$ cat config.mk
export PLATFORM = asap7
export DESIGN_NAME = haar_stage_accumulator_flat
export DESIGN_NICKNAME = d
export VERILOG_FILES = /design/src/rtl/haar_stage_accumulator_pkg.sv /design/src/rtl/haar_stage_accumulator_if.sv /design/src/rtl/haar_weak_vote.sv /design/src/rtl/haar_stage_accumulator.sv /design/src/flat_wrapper.sv
export SDC_FILE = /design/constraint.sdc
export NUM_CORES = 1
export LEC_CHECK = 0
export BUFFER_PORTS_ARGS = -buffer_cell BUFx2_ASAP7_75t_R
export CAP_MARGIN = 25
export CELL_PAD_IN_SITES_DETAIL_PLACEMENT = 1
export CELL_PAD_IN_SITES_GLOBAL_PLACEMENT = 2
export CORE_UTILIZATION = 34
export CORNER = WC
export DETAILED_ROUTE_END_ITERATION = 12
export PLACE_DENSITY = 0.83
export SLEW_MARGIN = 10
export SYNTH_ARGS = -nofsm -noshare
export SYNTH_HDL_FRONTEND = slang
export SYNTH_HIERARCHICAL = 1
export SYNTH_MINIMUM_KEEP_SIZE = 0
export SYNTH_SLANG_ARGS = --single-unit
export TNS_END_PERCENT = 30
$ cat constraint.sdc
# times in ps, capacitances in fF
create_clock -name clk -period 1025 [get_ports clk]
set_input_delay 51.25 -clock clk [delete_from_list [all_inputs] [get_ports clk]]
set_output_delay 51.25 -clock clk [all_outputs]
set_load 10 [all_outputs]
$ cat src/rtl/haar_stage_accumulator_pkg.sv
// Shared widths, FSM state codes and sum-range helpers for the Haar stage accumulator.
package haar_stage_accumulator_pkg;

    localparam int DEF_DATA_WIDTH = 8;
    localparam int DEF_ADDR_WIDTH = 12;
    localparam int DEF_SUM_WIDTH  = 16;

    typedef logic [1:0] state_t;

    localparam state_t ST_IDLE   = 2'd0;
    localparam state_t ST_ACCUM  = 2'd1;
    localparam state_t ST_DECIDE = 2'd2;
    localparam state_t ST_RESULT = 2'd3;

    function automatic int sum_max(input int width);
        return (1 << (width - 1)) - 1;
    endfunction

    function automatic int sum_min(input int width);
        return -(1 << (width - 1));
    endfunction

endpackage

$ cat src/rtl/haar_stage_accumulator_if.sv
// Record-in / result-out bus between the classifier feed, the accumulator and the cascade controller.
interface haar_stage_accumulator_if
    import haar_stage_accumulator_pkg::*;
#(
    parameter int DATA_WIDTH = DEF_DATA_WIDTH,
    parameter int ADDR_WIDTH = DEF_ADDR_WIDTH,
    parameter int SUM_WIDTH  = DEF_SUM_WIDTH
);
    logic                         i_valid;
    logic                         o_ready;
    logic signed [DATA_WIDTH-1:0] i_feature;
    logic signed [DATA_WIDTH-1:0] i_node_threshold;
    logic signed [DATA_WIDTH-1:0] i_left;
    logic signed [DATA_WIDTH-1:0] i_right;
    logic                         i_last;
    logic        [ADDR_WIDTH-1:0] i_max_size;
    logic signed [SUM_WIDTH-1:0]  i_stage_threshold;
    logic                         o_result_valid;
    logic                         i_result_ready;
    logic                         o_pass;
    logic                         o_overrun;
    logic signed [SUM_WIDTH-1:0]  o_stage_sum;

    modport master (
        output i_valid, i_feature, i_node_threshold, i_left, i_right, i_last,
               i_max_size, i_stage_threshold, i_result_ready,
        input  o_ready, o_result_valid, o_pass, o_overrun, o_stage_sum
    );

    modport slave (
        input  i_valid, i_feature, i_node_threshold, i_left, i_right, i_last,
               i_max_size, i_stage_threshold, i_result_ready,
        output o_ready, o_result_valid, o_pass, o_overrun, o_stage_sum
    );

endinterface

$ cat src/rtl/haar_weak_vote.sv
// One weak classifier: pick the left or right vote by comparing the feature against the node threshold.
module haar_weak_vote #(
    parameter int DATA_WIDTH = 8,
    parameter int SUM_WIDTH  = 16
) (
    input  logic signed [DATA_WIDTH-1:0] feature,
    input  logic signed [DATA_WIDTH-1:0] node_threshold,
    input  logic signed [DATA_WIDTH-1:0] left,
    input  logic signed [DATA_WIDTH-1:0] right,
    output logic signed [SUM_WIDTH-1:0]  vote
);

    assign vote = (feature < node_threshold) ? SUM_WIDTH'(left) : SUM_WIDTH'(right);

endmodule

$ cat src/rtl/haar_stage_accumulator.sv
// Accumulates weak-classifier votes per stage with saturation and hands a pass/fail result downstream.
module haar_stage_accumulator
    import haar_stage_accumulator_pkg::*;
#(
    parameter int DATA_WIDTH = DEF_DATA_WIDTH,
    parameter int ADDR_WIDTH = DEF_ADDR_WIDTH,
    parameter int SUM_WIDTH  = DEF_SUM_WIDTH
) (
    input  logic clk,
    input  logic reset,
    haar_stage_accumulator_if.slave bus
);

    localparam logic signed [SUM_WIDTH-1:0] SUM_MAX = SUM_WIDTH'(sum_max(SUM_WIDTH));
    localparam logic signed [SUM_WIDTH-1:0] SUM_MIN = SUM_WIDTH'(sum_min(SUM_WIDTH));

    function automatic logic signed [SUM_WIDTH-1:0] sat_add(
        input logic signed [SUM_WIDTH-1:0] a,
        input logic signed [SUM_WIDTH-1:0] b
    );
        logic signed [SUM_WIDTH:0] s;
        s = {a[SUM_WIDTH-1], a} + {b[SUM_WIDTH-1], b};
        if (s[SUM_WIDTH] != s[SUM_WIDTH-1])
            return s[SUM_WIDTH] ? SUM_MIN : SUM_MAX;
        return s[SUM_WIDTH-1:0];
    endfunction

    state_t                       state;
    logic                         run;
    logic                         overrun_flag;
    logic                         pass_q;
    logic                         overrun_q;
    logic signed [SUM_WIDTH-1:0]  stage_sum_q;
    logic signed [SUM_WIDTH-1:0]  sum;
    logic signed [SUM_WIDTH-1:0]  stage_thr;
    logic        [ADDR_WIDTH-1:0] count;
    logic signed [SUM_WIDTH-1:0]  vote;
    logic                         accept;
    logic                         final_beat;
    logic        [ADDR_WIDTH-1:0] count_next;
    logic signed [SUM_WIDTH-1:0]  sum_next;

    haar_weak_vote #(
        .DATA_WIDTH (DATA_WIDTH),
        .SUM_WIDTH  (SUM_WIDTH)
    ) u_weak_vote (
        .feature        (bus.i_feature),
        .node_threshold (bus.i_node_threshold),
        .left           (bus.i_left),
        .right          (bus.i_right),
        .vote           (vote)
    );

    // run keeps o_ready low while reset is held and until the first edge after release
    assign bus.o_ready        = run && (state == ST_IDLE || state == ST_ACCUM);
    assign bus.o_result_valid = (state == ST_RESULT);
    assign bus.o_pass         = pass_q;
    assign bus.o_overrun      = overrun_q;
    assign bus.o_stage_sum    = stage_sum_q;

    assign accept = bus.i_valid && bus.o_ready;

    // A wrap of count to zero matches i_max_size == 0, i.e. the full 2^ADDR_WIDTH stage
    assign count_next = (state == ST_IDLE) ? ADDR_WIDTH'(1) : count + ADDR_WIDTH'(1);
    assign sum_next   = (state == ST_IDLE) ? vote : sat_add(sum, vote);
    assign final_beat = bus.i_last || (count_next == bus.i_max_size);

    always_ff @(posedge clk) begin
        if (accept) begin
            sum   <= sum_next;
            count <= count_next;
            if (final_beat)
                stage_thr <= bus.i_stage_threshold;
        end
    end

    always_ff @(posedge clk or negedge reset) begin
        if (!reset) begin
            state        <= ST_IDLE;
            run          <= 1'b0;
            overrun_flag <= 1'b0;
            pass_q       <= 1'b0;
            overrun_q    <= 1'b0;
            stage_sum_q  <= '0;
        end else begin
            run <= 1'b1;
            case (state)
                ST_IDLE, ST_ACCUM: begin
                    if (accept) begin
                        if (final_beat) begin
                            state        <= ST_DECIDE;
                            overrun_flag <= ~bus.i_last;
                        end else begin
                            state <= ST_ACCUM;
                        end
                    end
                end
                ST_DECIDE: begin
                    pass_q      <= (sum >= stage_thr);
                    overrun_q   <= overrun_flag;
                    stage_sum_q <= sum;
                    state       <= ST_RESULT;
                end
                default: begin
                    if (bus.i_result_ready) begin
                        state        <= ST_IDLE;
                        overrun_flag <= 1'b0;
                    end
                end
            endcase
        end
    end

endmodule

$ cat src/flat_wrapper.sv
// flat-port wrapper written by rule: the top's interface ports become plain ports
module haar_stage_accumulator_flat import haar_stage_accumulator_pkg::*;
#(
    parameter int DATA_WIDTH = DEF_DATA_WIDTH,
    parameter int ADDR_WIDTH = DEF_ADDR_WIDTH,
    parameter int SUM_WIDTH  = DEF_SUM_WIDTH
)
  (clk, reset, bus_i_valid, bus_i_feature, bus_i_node_threshold, bus_i_left, bus_i_right, bus_i_last, bus_i_max_size, bus_i_stage_threshold, bus_i_result_ready, bus_o_ready, bus_o_result_valid, bus_o_pass, bus_o_overrun, bus_o_stage_sum);
  haar_stage_accumulator_if #(.DATA_WIDTH(DATA_WIDTH), .ADDR_WIDTH(ADDR_WIDTH), .SUM_WIDTH(SUM_WIDTH)) bus_i ();
  input  logic clk;
  input  logic reset;
  input wire logic [$bits(bus_i.i_valid)-1:0] bus_i_valid;
  input wire logic [$bits(bus_i.i_feature)-1:0] bus_i_feature;
  input wire logic [$bits(bus_i.i_node_threshold)-1:0] bus_i_node_threshold;
  input wire logic [$bits(bus_i.i_left)-1:0] bus_i_left;
  input wire logic [$bits(bus_i.i_right)-1:0] bus_i_right;
  input wire logic [$bits(bus_i.i_last)-1:0] bus_i_last;
  input wire logic [$bits(bus_i.i_max_size)-1:0] bus_i_max_size;
  input wire logic [$bits(bus_i.i_stage_threshold)-1:0] bus_i_stage_threshold;
  input wire logic [$bits(bus_i.i_result_ready)-1:0] bus_i_result_ready;
  output wire logic [$bits(bus_i.o_ready)-1:0] bus_o_ready;
  output wire logic [$bits(bus_i.o_result_valid)-1:0] bus_o_result_valid;
  output wire logic [$bits(bus_i.o_pass)-1:0] bus_o_pass;
  output wire logic [$bits(bus_i.o_overrun)-1:0] bus_o_overrun;
  output wire logic [$bits(bus_i.o_stage_sum)-1:0] bus_o_stage_sum;
  assign bus_i.i_valid = bus_i_valid;
  assign bus_i.i_feature = bus_i_feature;
  assign bus_i.i_node_threshold = bus_i_node_threshold;
  assign bus_i.i_left = bus_i_left;
  assign bus_i.i_right = bus_i_right;
  assign bus_i.i_last = bus_i_last;
  assign bus_i.i_max_size = bus_i_max_size;
  assign bus_i.i_stage_threshold = bus_i_stage_threshold;
  assign bus_i.i_result_ready = bus_i_result_ready;
  assign bus_o_ready = bus_i.o_ready;
  assign bus_o_result_valid = bus_i.o_result_valid;
  assign bus_o_pass = bus_i.o_pass;
  assign bus_o_overrun = bus_i.o_overrun;
  assign bus_o_stage_sum = bus_i.o_stage_sum;
  haar_stage_accumulator #(.DATA_WIDTH(DATA_WIDTH), .ADDR_WIDTH(ADDR_WIDTH), .SUM_WIDTH(SUM_WIDTH)) u_core (.clk(clk), .reset(reset), .bus(bus_i));
endmodule
; ---- After elaboration in Yosys (flattened, before gate mapping)
; Index checks and enable logic that the tools add are counted.
[classes]
bitwise = 2
n_addsub = 2
n_eq_ne = 7
order_cmp = 2
mux = 15
reduce_logical = 11
[op_table]
columns = cell, n
row1 = 16-bit 2-to-1 mux, 5
row2 = 16-bit by 16-bit adder with 17-bit output, 1
row3 = 16-bit greater-or-equal comparator, 1
row4 = 12-bit by 1-bit adder with 12-bit output (second input constant), 1
row5 = 12-bit == test, 1
row6 = 12-bit 2-to-1 mux, 1
row7 = 8-bit < comparator, 1
row8 = 2-bit 2-to-1 mux, 3
row9 = 2-bit == test (second input constant), 2
row10 = 1-bit 2-to-1 mux, 4
row11 = 2-bit by 1-bit != test with 1-bit output (second input constant), 2
row12 = 2-bit one-hot mux with 2 select lines, 1
row13 = 2-bit AND reduction, 2
row14 = 4-bit AND reduction, 1
row15 = 3-bit nonzero test, 1
row16 = 2-bit by 1-bit == test with 1-bit output (second input constant), 1
row17 = 1-bit logical AND, 2
row18 = 2-bit zero test, 1
row19 = 1-bit logical OR, 2
row20 = 1-bit inverter, 2
row21 = 1-bit one-hot mux with 2 select lines, 1
row22 = 2-bit nonzero test, 1
row23 = 2-bit OR reduction, 1
row24 = 1-bit != test, 1
[word_totals]
out_inout_bits = 20
regBits = 66
input_bits = 65

; ---- Longest topological paths before layout
[depth]
word_depth = 7
depth_mapped = 24
mapped_depth_nobuf = 21

; ---- Cells and area by module
; The synthesis kept the hierarchy.
[by_module_without_submodules]
columns = mod, cells_per_inst, area_each_um2, instances
row1 = haar_stage_accumulator, 593, 72.317, 1
row2 = haar_weak_vote, 60, 5.730, 1

; ---- Worst setup path before layout
; No wires, ideal clock.
[synth_path]
path_type = in2reg
start = in bus_i_feature[5]
end = reg u_core.sum[13]
slack_ps = -117.4
t_arrival_ps = 1134.0
cell_stages = 23
n_path_buf = 3
setup_ps = 8.5
required_ps = 1016.5
path_cell_list = INVx1 OA211x2 AOI221x1 OAI21x1 AO32x1 BUFx3 BUFx2 AO22x1 AO221x1 OA211x2 AO221x1 AO21x1 AND2x2 MAJx2 MAJx2 FAx1 NOR2x1 AO21x1 AO21x1 AOI221x1 AOI211x1 OA211x2 BUFx2
[synth_between]
elab_chain_cells = 7
elab_cells_between_ends = 9
[synth_rtl]
columns = item, line_no
row1 = start: declaration, flat_wrapper.sv:13  ; input wire logic [$bits(bus_i.i_feature)-1:0] bus_i_feature;
row2 = 8-bit < comparator *, haar_weak_vote.sv:13  ; assign vote = (feature < node_threshold) ? SUM_WIDTH'(left) : SUM_WIDTH'(right);
row3 = 16-bit 2-to-1 mux *, haar_weak_vote.sv:13
row4 = named net u_core.vote[7], haar_stage_accumulator.sv:37  ; logic signed [SUM_WIDTH-1:0] vote;
row5 = 16-bit by 16-bit adder with 17-bit output *, haar_stage_accumulator.sv:22  ; s = {a[SUM_WIDTH-1], a} + {b[SUM_WIDTH-1], b};
row6 = 16-bit 2-to-1 mux or 1-bit != test (tied branches), "haar_stage_accumulator.sv:24, haar_stage_accumulator.sv:23"
row7 = 16-bit 2-to-1 mux or 1-bit 2-to-1 mux (tied branches), haar_stage_accumulator.sv:23  ; if (s[SUM_WIDTH] != s[SUM_WIDTH-1])
row8 = 16-bit 2-to-1 mux *, haar_stage_accumulator.sv:25  ; return s[SUM_WIDTH-1:0];
row9 = 16-bit 2-to-1 mux *, haar_stage_accumulator.sv:65  ; assign sum_next = (state == ST_IDLE) ? vote : sat_add(sum, vote);
row10 = end signal: assignment, haar_stage_accumulator.sv:70  ; sum <= sum_next;
row11 = end: declaration, haar_stage_accumulator.sv:34  ; logic signed [SUM_WIDTH-1:0] sum;
; Mark *: on every way through the listed nets, which the timed path passes. The rest lies on a longest branch. The select of a mux whose other input is x is not followed.
; A chain may end at the register's enable or synchronous reset.

; ---- Worst setup path after layout
[layout_path]
start = in bus_i_feature[4]
end = reg u_core.sum[13]
; The elaborated chain is that of the path after synthesis.

==> reports/qor.yml <==
htreeDepth: 3
synthAdderAreaFrac: 0.0254
grt_max_degree: 29
area_growth_pct: 13.8
drive_above_1_share: 0.409
core-area_sq_um: 225
grt_pass1_wl_um: 3120
fin_nets: 825
vias: 6361
peakVddDrop_v: 0.00203
synth_area_sq_um: 78.0
fill_cells: 1470
final_cell_mix: "118 x BUFx2, 82 x INVx1, 59 x OR3x1"
drtPass1Iterations: 4
total_power_mw: 0.503
p_leak_nw: 912
clk_latency_ps: 92
finalHoldViolCount: 0
grt_overflow: 0
ios: 85
cts_tree: "done"
fin_ws_ps: 78.4
seqCellArea_sq_um: 21.2
final_common_cell: "BUFx2"
clock-sinks: 66
cp-start-kind: "input pin"
slew_headroom: 0.142
netlist-cell-type-count: 48
rsz0062_at_grt: "false"
synth_xor_area_frac: 0.0725
cp.required_ps: 1108
cts_root_buffer: "BUFx4"
start_util: 0.348
end_kind: "flip-flop"
path_class: "input pin to flip-flop"
die_y_um: 17.2
synth_simple_gate_area_frac: 0.231
clock_path_buffers: 2
grt_pass1_vias: 6202
syn_avg_cell_area_sq_um: 0.120
port_buffers: 84
route.detailed.drc: 0
synth_flop_cell: "DFFHQNx1"
utilization: 0.396
die_area_sq_um: 294
synth_compound_area_frac: 0.298
die_x_um: 17.2
dp_hpwl_um: 1530
report.final.slew_viol_count: 0
synth_cells: 653
ctsHoldBuffers: 3
setup_viol: 0
min_period_ps: 947
synthArstFlopShare: 0.333
min_period_over_period: 0.924
fmaxAchievable_ghz: 1.06
place_congestion: 0.553
gr-usage-all-layers: 0.0802
detail-route-antenna-nets: 0
ys_seq_area_frac: 0.271
tns_ps: 0
tightestPinTransition_ps: 274
p_per_area_nw_per_um2: 5660
postCtsSetupBuffers: 0
wl_per_cell_um: 2.28
diodes: 0
cts.clk_slew.worst_paths_ps: 34
cts_inserted_buffers: 9
place_ws_ps: -12.8
ys_ff_latch: 66
viasPerCell: 7.29
drt_iter0_drc: 166
drv_cap: 0
std_cell_rows: 55
synth_comb_area_leader: "compound AO/OA/AOI/OAI gates"
routed_wl_um: 1990
multi_input_comb_area_sq_um: 49.0
cp.arrival_ps: 1030
finClkSkew_ps: 6.09
ff2ff_path_depth: 15
whs_ps: 3.85
critPathMaxFanout: 7
ys_warn_count: 34
postCtsResizedCells: 0
min_path_type: "input pin to asynchronous set/reset pin"
status: "finished clean"
==> routing by layer <==
metal	wire, um	GRT usage	up-vias	part of all wire
M1	-	-	2480	-
M4	135	0.0223	42	0.068
M5	37	0.0170	0	0.019
M3	977	0.165	276	0.49
M2	839	0.184	3563	0.42
M6	0	0	0	0
M7	0	0	-	0
==> path summary, 6_finish.rpt <==
| check | startpoint | to | slack (ps) |
|---|---|---|---|
| max in group asynchronous | reset | u_core/bus.o_stage_sum[0] | 917 |
| max reg2reg | u_core/sum[7] | u_core/sum[3] | 136 |
| min in group clk | bus_i_result_ready | u_core/state[0] | 13 |
| min | reset | u_core/bus.o_stage_sum[15] | 4 |
| max | bus_i_feature[4] | u_core/sum[13] | 78 |
| min reg2reg | u_core/sum[4] | u_core/sum[4] | 99 |
==> flip-flops by register name, summed over array words and instances, names as in the netlist <==
signal                  cells
u_core/bus.o_pass           1
u_core/state                2
u_core/stage_thr           16
u_core/overrun_flag         1
u_core/sum                 16
u_core/count               12
u_core/bus.o_stage_sum     16
u_core/run                  1
u_core/bus.o_overrun        1
==> synthesized netlist by cell type (2+ instances only) <==
cell	instances	share of area
INVx1	83	0.047
DFFASRHQNx1	22	0.11
AO31x2	2	0.0060
AO221x1	12	0.022
MAJx2	12	0.020
AND5x1	2	0.0030
BUFx2	33	0.031
XOR2x2	9	0.018
OA22x2	4	0.0075
AOI21x1	13	0.019
BUFx6f	4	0.0075
OR3x1	59	0.066
OR2x2	14	0.016
XNOR2x1	3	0.0067
OR4x1	6	0.0078
FAx1	2	0.0052
AO22x1	10	0.017
AOI221x1	2	0.0052
AO32x1	14	0.021
OAI21x1	18	0.027
AND3x1	19	0.021
XNOR2x2	23	0.047
BUFx4f	2	0.0030
OR4x2	5	0.0075
AOI22x1	3	0.0056
NOR2x1	8	0.0090
AO21x1	58	0.065
AND4x1	9	0.012
AND2x2	14	0.016
BUFx3	10	0.011
NAND2x1	40	0.045
OA21x2	53	0.069
AND4x2	11	0.016
DFFHQNx1	44	0.16
OA211x2	17	0.025
==> per-stage QoR <==
stage,cell area (sq um),cells
5_1_grt,88.8,873
4_1_cts,88.8,873
6_report,88.8,873
2_1_floorplan,79.2,675
3_5_place_dp,86.8,854
3_3_place_gp,86.8,854
==> area by class of cell <==
| class | instances | area share |
|---|---|---|
| Clock buffer | 15 | 0.0194 |
| Multi-Input combinational cell | 452 | 0.551 |
| Sequential cell | 66 | 0.238 |
| Tie cell | 23 | 0.0113 |
| Inverter | 84 | 0.0417 |
| Tap cell | 110 | 0.0361 |
| Clock inverter | 1 | 0.000821 |
| Timing Repair Buffer | 122 | 0.101 |
==> worst max-delay path, stage by stage <==
cell and delay [ps]:
BUFx2 29, XNOR2x1 30, OA211x2 55, OA21x2 31, OR4x1 63, BUFx2 41, AO32x1 57, BUFx2 39
OR2x2 39, AO32x1 51, OA21x2 43, AO21x1 38, AND2x2 34, MAJx2 42, MAJx2 48, FAx1 83
NOR2x1 37, BUFx3 36, AOI21x1 30, AND5x1 74, AOI211x1 18, OA211x2 57
==> report_power, final <==
| part | switching [mW] | leakage (nW) | internal [mW] |
|---|---|---|---|
| sequential | 0.0268 | 188 | 0.104 |
| combinational | 0.169 | 693 | 0.157 |
| clock | 0.0215 | 30.5 | 0.0238 |
==> logic make-up after synthesis <==
group,count (synthesis)
other,1
adders and majority gates,14
and+or+nand+nor,194
AOI/OAI and AO/OA,209
buffers and inverters,134
xor gates and xnor gates,35
DFF,66
No activity file was read; power rests on OpenSTA's default activity.
